==> config.mk <==
export PLATFORM = asap7
export DESIGN_NAME = pipe_adder
export DESIGN_NICKNAME = d
export VERILOG_FILES = /design/src/rtl/pipe_adder.sv
export SDC_FILE = /design/constraint.sdc
export NUM_CORES = 1
export LEC_CHECK = 0
export ABC_AREA = 1
export BUFFER_PORTS_ARGS = -buffer_cell BUFx2_ASAP7_75t_R
export CORE_ASPECT_RATIO = 1.4
export CORE_MARGIN = 1
export CORE_UTILIZATION = 34
export CORNER = TC
export CTS_CLUSTER_DIAMETER = 5
export CTS_CLUSTER_SIZE = 16
export DETAILED_ROUTE_END_ITERATION = 8
export HOLD_SLACK_MARGIN = 15.0
export PLACE_DENSITY = 0.64
export SYNTH_ARGS = -nofsm -noshare
export SYNTH_HDL_FRONTEND = slang
export SYNTH_SLANG_ARGS = --single-unit
==> constraint.sdc <==
# times in ps, capacitances in fF
create_clock -name clk -period 520 [get_ports clk]
set_input_delay 104 -clock clk [delete_from_list [all_inputs] [get_ports clk]]
set_output_delay 104 -clock clk [all_outputs]
set_load 2 [all_outputs]
==> src/rtl/pipe_adder.sv <==
// Pipelined WIDTH-bit adder built from STAGES carry-chained chunks with valid/ready flow control.
// Optional feature: define PIPE_ADDER_OVF_EN to add the signed-overflow output ovf.
module pipe_adder #(
    parameter int WIDTH  = 8,
    parameter int STAGES = 2
) (
    input  logic             clk,
    input  logic             rst_n,
    input  logic [WIDTH-1:0] in1,
    input  logic [WIDTH-1:0] in2,
    input  logic             cin,
    input  logic             in_valid,
    output logic             in_ready,
    output logic [WIDTH-1:0] sum,
    output logic             cout,
    output logic             out_valid,
    input  logic             out_ready
`ifdef PIPE_ADDER_OVF_EN
    ,
    output logic             ovf
`endif
);
    localparam int CW  = WIDTH / STAGES;
    localparam int TOP = STAGES - 1;

    logic adv;

    // One global enable: the whole pipe either shifts together or holds together.
    assign adv      = !out_valid || out_ready;
    assign in_ready = adv;

    for (genvar k = 0; k < STAGES; k++) begin : g_stage
        // Operand bits not yet consumed; chunk k always sits at the bottom.
        localparam int RW = (STAGES - k) * CW;

        logic [RW-1:0]       a_in;
        logic [RW-1:0]       b_in;
        logic                c_in;
        logic                v_in;
        logic [CW:0]         chunk;
        logic                v_q;
        logic                c_q;
        logic [(k+1)*CW-1:0] s_q;

        if (k == 0) begin : g_src
            assign a_in = in1;
            assign b_in = in2;
            assign c_in = cin;
            assign v_in = in_valid;
        end else begin : g_src
            assign a_in = g_stage[k-1].g_fwd.a_q;
            assign b_in = g_stage[k-1].g_fwd.b_q;
            assign c_in = g_stage[k-1].c_q;
            assign v_in = g_stage[k-1].v_q;
        end

        assign chunk = {1'b0, a_in[CW-1:0]} + {1'b0, b_in[CW-1:0]} + {{CW{1'b0}}, c_in};

        always_ff @(posedge clk) begin
            if (!rst_n) begin
                v_q <= 1'b0;
                c_q <= 1'b0;
            end else if (adv) begin
                v_q <= v_in;
                c_q <= chunk[CW];
            end
        end

        // Finished low chunks ride along with the transaction so all chunks emerge together.
        if (k == 0) begin : g_sum
            always_ff @(posedge clk) begin
                if (!rst_n) begin
                    s_q <= '0;
                end else if (adv) begin
                    s_q <= chunk[CW-1:0];
                end
            end
        end else begin : g_sum
            always_ff @(posedge clk) begin
                if (!rst_n) begin
                    s_q <= '0;
                end else if (adv) begin
                    s_q <= {chunk[CW-1:0], g_stage[k-1].s_q};
                end
            end
        end

        if (k < STAGES - 1) begin : g_fwd
            logic [RW-CW-1:0] a_q;
            logic [RW-CW-1:0] b_q;

            always_ff @(posedge clk) begin
                if (!rst_n) begin
                    a_q <= '0;
                    b_q <= '0;
                end else if (adv) begin
                    a_q <= a_in[RW-1:CW];
                    b_q <= b_in[RW-1:CW];
                end
            end
        end
    end

    assign sum       = g_stage[TOP].s_q;
    assign cout      = g_stage[TOP].c_q;
    assign out_valid = g_stage[TOP].v_q;

`ifdef PIPE_ADDER_OVF_EN
    logic ovf_q;

    // Carry into the MSB is recovered from the MSB sum bit: a ^ b ^ s.
    always_ff @(posedge clk) begin
        if (!rst_n) begin
            ovf_q <= 1'b0;
        end else if (adv) begin
            ovf_q <= g_stage[TOP].a_in[CW-1] ^ g_stage[TOP].b_in[CW-1]
                   ^ g_stage[TOP].chunk[CW-1] ^ g_stage[TOP].chunk[CW];
        end
    end

    assign ovf = ovf_q;
`endif

endmodule

### After elaboration in Yosys (flattened, before gate mapping)

Cells that the tools add are included.

| cells by class | value |
|---|---|
| $add $sub $neg | 4 |
| reductions and logical operators | 2 |

Operators by type and width:

| cell | number |
|---|---|
| adder 4 x 4 -> 5 bit | 2 |
| adder 5 x 1 -> 5 bit | 2 |
| zero test 1 bit | 1 |
| logical OR 1 bit | 1 |

| storage, ports and cells | value |
|---|---|
| bits in registers | 24 |
| input port bits | 21 |
| output and inout bits | 11 |
| word-level logic and storage cells | 14 |

### Depth between registers and ports, before layout

Gate-level depths: netlist of run 1.

| logic depth | value |
|---|---|
| word-level depth | 2 |
| gate-level depth with buffers | 7 |

### Least setup slack after synthesis of run 1

No wires, ideal clock.

| timing path | value |
|---|---|
| kind | input -> output |
| from | in out_ready |
| to | out in_ready |
| arrival | 175.2 ps |
| data required time | 416.0 ps |
| path slack | 240.8 ps |
| stages on the path | 4 |
| path buffers | 2 |
| cells stage by stage | NOR2x2 > INVx1 > BUFx6f > BUFx12f |

| on the way | value |
|---|---|
| word-level cells in the longest chain between the ends | 1 |

Ends and longest elaborated chain:

| what | line | text |
|---|---|---|
| start: declaration | 17 | `input logic out_ready` |
| logical OR 1 bit | 29 | `assign adv = !out_valid \|\| out_ready;` |
| end: declaration | 13 | `output logic in_ready,` |

No other way between the ends.

### Final worst setup path of run 1

| timing path | value |
|---|---|
| from | reg g_stage[1].v_q (netlist: out_valid) |
| to | out in_ready |

| on the way | value |
|---|---|
| word-level cells in the longest chain between the ends | 2 |

Ends and longest elaborated chain:

| what | line | text |
|---|---|---|
| start: declaration | 41 | `logic v_q;` |
| start signal: assignment | 64 | `v_q <= v_in;` |
| zero test 1 bit | 29 |  |
| logical OR 1 bit | 29 |  |

No other way between the ends.

==> impl_metrics.ini, run 1 <==
[status]
status = completed

[setup_path]
path_class = flop to output pin
worstPathCellList = NOR2x2, INVx1, BUFx2
cp_top_family = flip-flops
worstPathArrival_ps = 231
end_kind = output pin
cp_slowest_cell = DFFHQNx1
critPathMaxStageDelay_ps = 69
worstPathRequired_ps = 416
path_max_fanout = 29
worst_r2r_path_depth = 5
critPathLaunchType = flop
path_buf_inv = 2
crit_cells = 3

[timing]
finalWorstSetupSlack_ps = 185
relSlewSlack_pct = 66.9
tns_ps = 0
fin_skew_ps = 5.44
rsz0062_at_grt = false
max_freq_mhz = 2980
finalSetupViolCount = 0
slew_violations = 0
fin_crit_ps = 335
worstMarginPinSlew_ps = 106
fin_crit_sh_pct = 64.4
hold_violations = 0

[routing]
drt_wl_total_um = 281
route.detailed.drc = 0
drt_pass1_iterations = 2
vias_per_cell = 4.80
vias = 1128
drt_iter0_drc = 32
wire_per_inst_um = 1.20
ant_nets = 0

[place]
pre_cts_ws_ps = 188
io_buffers = 31
dpl.hpwl_um = 231
globalplace.congestion = 0.482

[clock_network]
cts_tree = built
numCtsBuffers = 3
cts-resized-gates = 0
cts_sinks = 24
clkTransAtPathRegs_ps = 43
post-cts-setup-buffers = 0
cts_hold_buf = 0
clockRootBuffer = BUFx2
clockBufferDepth = 2
worstSkewPairLatency_ps = 50
htreeDepth = 1

[floorplan]
dieArea_um2 = 90.7
die_h_um = 10.9
die_x_um = 8.34
start_util_pct = 35.3
core_um2 = 54.1
ioPinCount = 32
rows = 32

[final_layout]
multi_input_area_um2 = 9.16
fillCellCount = 296
nets = 197
drive_gt1_share_pct = 36.8
area_growth_pct = 14.9
num_antenna_cells = 0
final_util_pct = 40.6
seq_area_um2 = 7.00

[synthesis]
synth_area_um2 = 19.1
yosys.cell_count.top_type = INVx1
synth.distinct_cells = 22
ys_seq_area_share_pct = 36.6
async_flop_share_pct = 0
syn_inst = 144
syn-num-nets = 169
yosysWarningCount = 1
synth.largest_area_cell = DFFHQNx1
yosys-top-cells-count = INVx1, DFFHQNx1, AOI21x1
synth_ff_type = DFFHQNx1
syn_area_per_cell_um2 = 0.133
synth.top_cell.area_share_pct = 36.6
yosys_register_bits = 24
ys_top_cells_by_area = DFFHQNx1, AOI21x1, OA21x2

[flow_run]
maxCapViolCount = 0

[power_and_ir_drop]
ir_drop_v = 0.00105
leakagePower_nw = 16.2
p_per_area_nw_per_um2 = 5390

[worst_hold_path]
worstHoldPathType = flop to flop
hold_path_depth = 1

[global_routing]
grt_pass1_wl_um = 500
grt_max_degree = 30
track_usage_pct = 4.29
grt-ovfl-total = 0
grt_pass1_vias = 1278
-- final cells by class --
class | count | share of cell area [%]
sequential | 24 | 31.8
clock buffer | 3 | 0.995
multi-input combinational | 81 | 41.6
inverter | 30 | 6.03
timing repair buffer | 32 | 10.7
tap | 64 | 8.49
clock inverter | 1 | 0.332
-- kinds of logic after synthesis --
| logic type | share of synthesized area [%] |
|---|---|
| buffers and inverters | 15.5 |
| xor gates and xnor gates | 4.42 |
| adders and majority gates | 4.95 |
| and+or+nand+nor | 7.16 |
| DFF | 36.6 |
| AOI/OAI and AO/OA | 31.3 |
-- power by group --
part | internal [mW] | switching [mW] | total (mW) | leakage, nW
combinational | 0.0151 | 0.0159 | 0.0310 | 10.5
clock | 0.00683 | 0.0166 | 0.0234 | 0.281
sequential | 0.0605 | 0.00371 | 0.0642 | 5.44
-- registers in the layout, summed over array words and instances (netlist names) --
register and flops:
g_stage.g_fwd.b_q 4, g_stage.s_q 4, cout 1, sum 8, g_stage.v_q 1, out_valid 1
g_stage.c_q 1, g_stage.g_fwd.a_q 4
-- metrics by stage --
stage	power (mW)	hold WS, ps	instances	area [um^2]
global placement	0.0978	51.2	231	21.7
floorplan	0.0928	50.4	144	19.1
CTS	0.120	48.7	235	22.0
finish	0.119	48.8	235	22.0
global route	0.123	51.8	235	22.0
detailed placement	0.0980	51.7	231	21.7
-- per-layer routing --
| metal | global-route usage, % | wire (um) | vias up | part of all wire [%] |
|---|---|---|---|---|
| M4 | 1.16 | 18 | 18 | 6.4 |
| M7 | 0 | 0 | - | 0 |
| M6 | 0 | 0 | 0 | 0 |
| M2 | 8.59 | 104 | 576 | 37 |
| M3 | 8.40 | 137 | 39 | 49 |
| M5 | 2.89 | 20 | 0 | 7.1 |
| M1 | - | - | 495 | - |
-- worst reg2reg max path: cells and delay by family (launching register included) --
kind / cells / stage delay (ps)
AND/OR/NAND/NOR: 1 / 50
flip-flops: 1 / 69
AO/OA/AOI/OAI: 2 / 59
buffers and inverters: 2 / 78
-- path summary, 6_finish.rpt --
path                     start        to  slack (ps)
max reg2reg          out_valid    sum[6]         258
min reg2reg  g_stage[0].s_q[3]    sum[3]          49
max                  out_valid  in_ready         185
min          g_stage[0].s_q[3]    sum[3]          49
-- cells in the final DEF (no fill, tap or decap) --
cell type | Yosys | layout
AND2x2 | 3 | 3
AO21x1 | 13 | 13
AOI21x1 | 19 | 19
BUFx2 | 1 | 34
BUFx3 | 0 | 1
DFFHQNx1 | 24 | 24
FAx1 | 4 | 4
INVx1 | 29 | 29
INVx2 | 1 | 1
INVx3 | 0 | 1
MAJx2 | 1 | 1
NAND2x1 | 8 | 8
NOR2x1 | 3 | 3
NOR2x2 | 1 | 1
OA211x2 | 2 | 2
OA21x2 | 17 | 17
OAI21x1 | 2 | 2
OAI22x1 | 3 | 3
XNOR2x1 | 2 | 2
XOR2x1 | 1 | 1
XOR2x2 | 2 | 2
Power figures use the tool's default switching activity.
==> run 2: changes to the inputs <==
Settings changed: PLACE_DENSITY 0.64 to 0.65.
Clock period 520 ps to 270 ps, I/O delays scaled along.
==> impl_metrics.ini, run 2 (synthesis results as in run 1) <==
[status]
status = completed

[setup_path]
cp_slowest_cell = DFFHQNx1
critPathLaunchType = flop
end_kind = output pin
critPathMaxStageDelay_ps = 69
r2r-start = g_stage[0].g_fwd.a_q[0]
cp_top_family = flip-flops
worstPathArrival_ps = 190
path_buf_inv = 2
cp-startpoint = out_valid
worstPathCellList = NOR2x2, INVx2, BUFx2
worstPathRequired_ps = 216
rrSetupSlack_ps = 45
path_max_fanout = 9
path_class = flop to output pin

[place]
dpl.hpwl_um = 235
pre_cts_ws_ps = 43.0
dp_cells = 233
globalplace.congestion = 0.498
io_buffers = 31

[final_layout]
layout_commonest_cell = BUFx2
final_cell_mix = BUFx2, INVx1, DFFHQNx1
fin_cells = 236
drive_gt1_share_pct = 37.8
num_antenna_cells = 0
area_growth_pct = 15.9
nets = 199
largest_reg_flops = 8

[timing]
timing.hold.ws_ps = 30.7
fin_skew_ps = 5.16
slew_violations = 0
relSlewSlack_pct = 72.1
max_freq_mhz = 4100
hold_violations = 0
fin_crit_sh_pct = 90.4
rsz0062_at_grt = false
finalWorstSetupSlack_ps = 25.9
tns_ps = 0
finalSetupViolCount = 0
fin_crit_ps = 244
worstMarginPinSlew_ps = 89.4

[clock_network]
post-cts-setup-buffers = 0
clockBufferDepth = 2
clkTransAtPathRegs_ps = 40
htreeDepth = 1
cts_sinks = 24
numCtsBuffers = 3
worstSkewPairLatency_ps = 49
clockRootBuffer = BUFx2
cts_hold_buf = 0
cts_tree = built

[power_and_ir_drop]
p_per_area_nw_per_um2 = 10200
leakagePower_nw = 16.7
ir_drop_v = 0.00225

[global_routing]
track_usage_pct = 4.53
grt_pass1_wl_um = 522
grt-ovfl-total = 0
grt_pass1_vias = 1288
grt_max_degree = 29

[floorplan]
ioPinCount = 32
die_h_um = 10.9
dieArea_um2 = 90.7
start_util_pct = 35.3
rows = 32
die_x_um = 8.34
core_um2 = 54.1

[routing]
drt_iter0_drc = 13
wire_per_inst_um = 1.23
dr_wl_m4_um = 15
vias_per_cell = 4.98
vias = 1176
ant_nets = 0
drt_pass1_iterations = 2
drt_wl_total_um = 290
m3_length_um = 150
wl_m2_um = 100
route.detailed.drc = 0

[worst_hold_path]
worstHoldPathType = primary input to flop
hp-start = in2[6]

[flow_run]
maxCapViolCount = 0
==> run 2: changes by cell type in the layout (fill, tap and decap cells not counted) <==
cell	delta
INVx3	-1
INVx1	-1
BUFx3	+1
INVx2	+1
BUFx6f	+1
==> run 2: power breakdown <==
| part | switching (mW) | internal, mW |
|---|---|---|
| clock | 0.0301 | 0.0117 |
| combinational | 0.0310 | 0.0298 |
| sequential | 0.00698 | 0.117 |
==> run 2: worst paths after layout <==
check / end / cells past startpoint
hold reg to reg: sum[2] / 1
hold / removal: g_stage[0].g_fwd.b_q[2] / 2
setup reg to reg: sum[6] / 6
setup / recovery: in_ready / 3
==> run 2: final cells by class <==
| class | count | area, um^2 |
|---|---|---|
| sequential | 24 | 7.00 |
| tap | 64 | 1.87 |
| timing repair buffer | 34 | 2.58 |
| fill | 300 | 32.0 |
| clock buffer | 3 | 0.219 |
| multi-input combinational | 81 | 9.16 |
| inverter | 30 | 1.34 |
==> run 2: through the flow <==
step | instance area, um^2 | util (%) | power [mW]
final | 22.2 | 40.9 | 0.226
after global routing | 22.2 | 40.9 | 0.235
after CTS | 22.1 | 40.9 | 0.229
after detailed placement | 21.9 | 40.5 | 0.190
after global placement | 21.9 | 40.5 | 0.189
after floorplan | 19.1 | - | 0.179
==> run 2: what timing repair did <==
item,in CTS,in global routing
hold endpoints to repair,0,0
gates resized for setup,0,1
endpoints found under the setup margin,0,1
==> run 2: routing by layer <==
layer  up-vias  share of wire [%]  global-route usage [%]
M7           -                  0                       0
M6           0                  0                       0
M5           0                8.3                    3.03
M4          24                5.2                    1.16
M3          41                 52                    9.52
M2         614                 34                    8.32
M1         497                  -                       -
==> run 3: changes to the inputs <==
Settings changed: CELL_PAD_IN_SITES_DETAIL_PLACEMENT set to 0, CELL_PAD_IN_SITES_GLOBAL_PLACEMENT set to 1, PLACE_DENSITY 0.65 to 0.78.
==> impl_metrics.ini, run 3 (synthesis results as in run 1) <==
[place]
place_area_um2 = 22.0
globalplace.congestion = 0.500
dpl.hpwl_um = 244
dp_cells = 234
io_buffers = 31

[timing]
relSlewSlack_pct = 70.9
hold_violations = 0
timing.hold.ws_ps = 29.5
max_freq_mhz = 3870
finalSetupViolCount = 0
worstMarginPinSlew_ps = 93.1
tns_ps = 0
rsz0062_at_grt = false
fin_crit_ps = 259
fin_crit_sh_pct = 95.8
slew_violations = 0
fin_skew_ps = 4.96

[routing]
wire_per_inst_um = 1.28
dr_wl_m4_um = 17
wl_m2_um = 103
vias = 1222
ant_nets = 0
drt_pass1_iterations = 2
drt_iter0_drc = 25
drt_wl_total_um = 304
route.detailed.drc = 0
vias_per_cell = 5.13
m3_length_um = 161

[final_layout]
nets = 200
final_cell_mix = BUFx2, INVx1, DFFHQNx1
fin_cells = 238
fin_area_um2 = 22.3
largest_reg_flops = 8
layout_commonest_cell = BUFx2
drive_gt1_share_pct = 37.9
num_antenna_cells = 0
area_growth_pct = 16.5

[setup_path]
path_max_fanout = 8
critPathLaunchType = flop
critPathMaxStageDelay_ps = 69
end_kind = output pin
worstPathCellList = NOR2x2, INVx1, BUFx2
cp_slowest_cell = DFFHQNx1
worstPathRequired_ps = 216
path_buf_inv = 2
worstPathArrival_ps = 205
path_class = flop to output pin
cp_top_family = flip-flops

[floorplan]
start_util_pct = 35.3
core_um2 = 54.1
ioPinCount = 32
die_h_um = 10.9
rows = 32
dieArea_um2 = 90.7
die_x_um = 8.34

[clock_network]
clkTransAtPathRegs_ps = 41
htreeDepth = 1
clockBufferDepth = 2
cts_hold_buf = 0
post-cts-setup-buffers = 0
worstSkewPairLatency_ps = 50
numCtsBuffers = 3
cts_sinks = 24
clockRootBuffer = BUFx2
cts-resized-gates = 0
cts_tree = built

[global_routing]
grt_pass1_vias = 1256
grt_max_degree = 29
track_usage_pct = 4.64
grt_pass1_wl_um = 528
grt-ovfl-total = 0

[status]
status = completed

[power_and_ir_drop]
leakagePower_nw = 16.8
power.total_mw = 0.235
p_per_area_nw_per_um2 = 10500
ir_drop_v = 0.00215

[worst_hold_path]
worstHoldPathType = primary input to flop

[flow_run]
maxCapViolCount = 0
-- run 3: changes by cell type in the layout (fill, tap and decap cells not counted) --
cell / before / now
BUFx3: 2 / 4
BUFx4f: 0 / 1
BUFx6f: 1 / 0
INVx1: 28 / 29
INVx2: 2 / 1
-- run 3: worst paths after layout --
path	slack, ps	to	startpoint	depth (start not counted)
max reg2reg	44	sum[6]	g_stage[0].c_q	6
min reg2reg	50	sum[3]	g_stage[0].s_q[3]	1
max	11	in_ready	out_valid	3
min	29	g_stage[0].g_fwd.b_q[2]	in2[6]	2
-- run 3: cell type report --
| type | instances | area (um^2) |
|---|---|---|
| repair buffers | 35 | 2.61 |
| clock buffers | 4 | 0.335 |
| multi-input cells | 81 | 9.16 |
| fillers | 310 | 31.8 |
| inverters | 30 | 1.33 |
| flip-flops and latches | 24 | 7.00 |
| well taps | 64 | 1.87 |
-- run 3: worst reg2reg max path, stage by stage (launching register included) --
cell	delay (ps)
DFFHQNx1	61
INVx1	16
FAx1	29
INVx1	19
FAx1	39
XOR2x1	30
OA21x2	23
-- run 3: power breakdown --
group          internal (mW)  switching, mW
combinational         0.0298         0.0313
clock                 0.0183         0.0317
sequential             0.116        0.00700
-- run 3: per-layer routing --
layer,up-vias,share of wire (%),global-route usage (%)
M2,650,34,8.59
M4,23,5.6,1.21
M5,0,6.6,2.85
M6,0,0,0
M3,48,53,9.89
M1,501,-,-
M7,-,0,0
-- run 3: through the flow --
stage,util (%),worst slack [ps]
global route,41.2,1.70
floorplan,-,36.1
finish,41.2,11.3
global placement,40.6,44.2
detailed placement,40.6,42.1
CTS,41.2,9.84
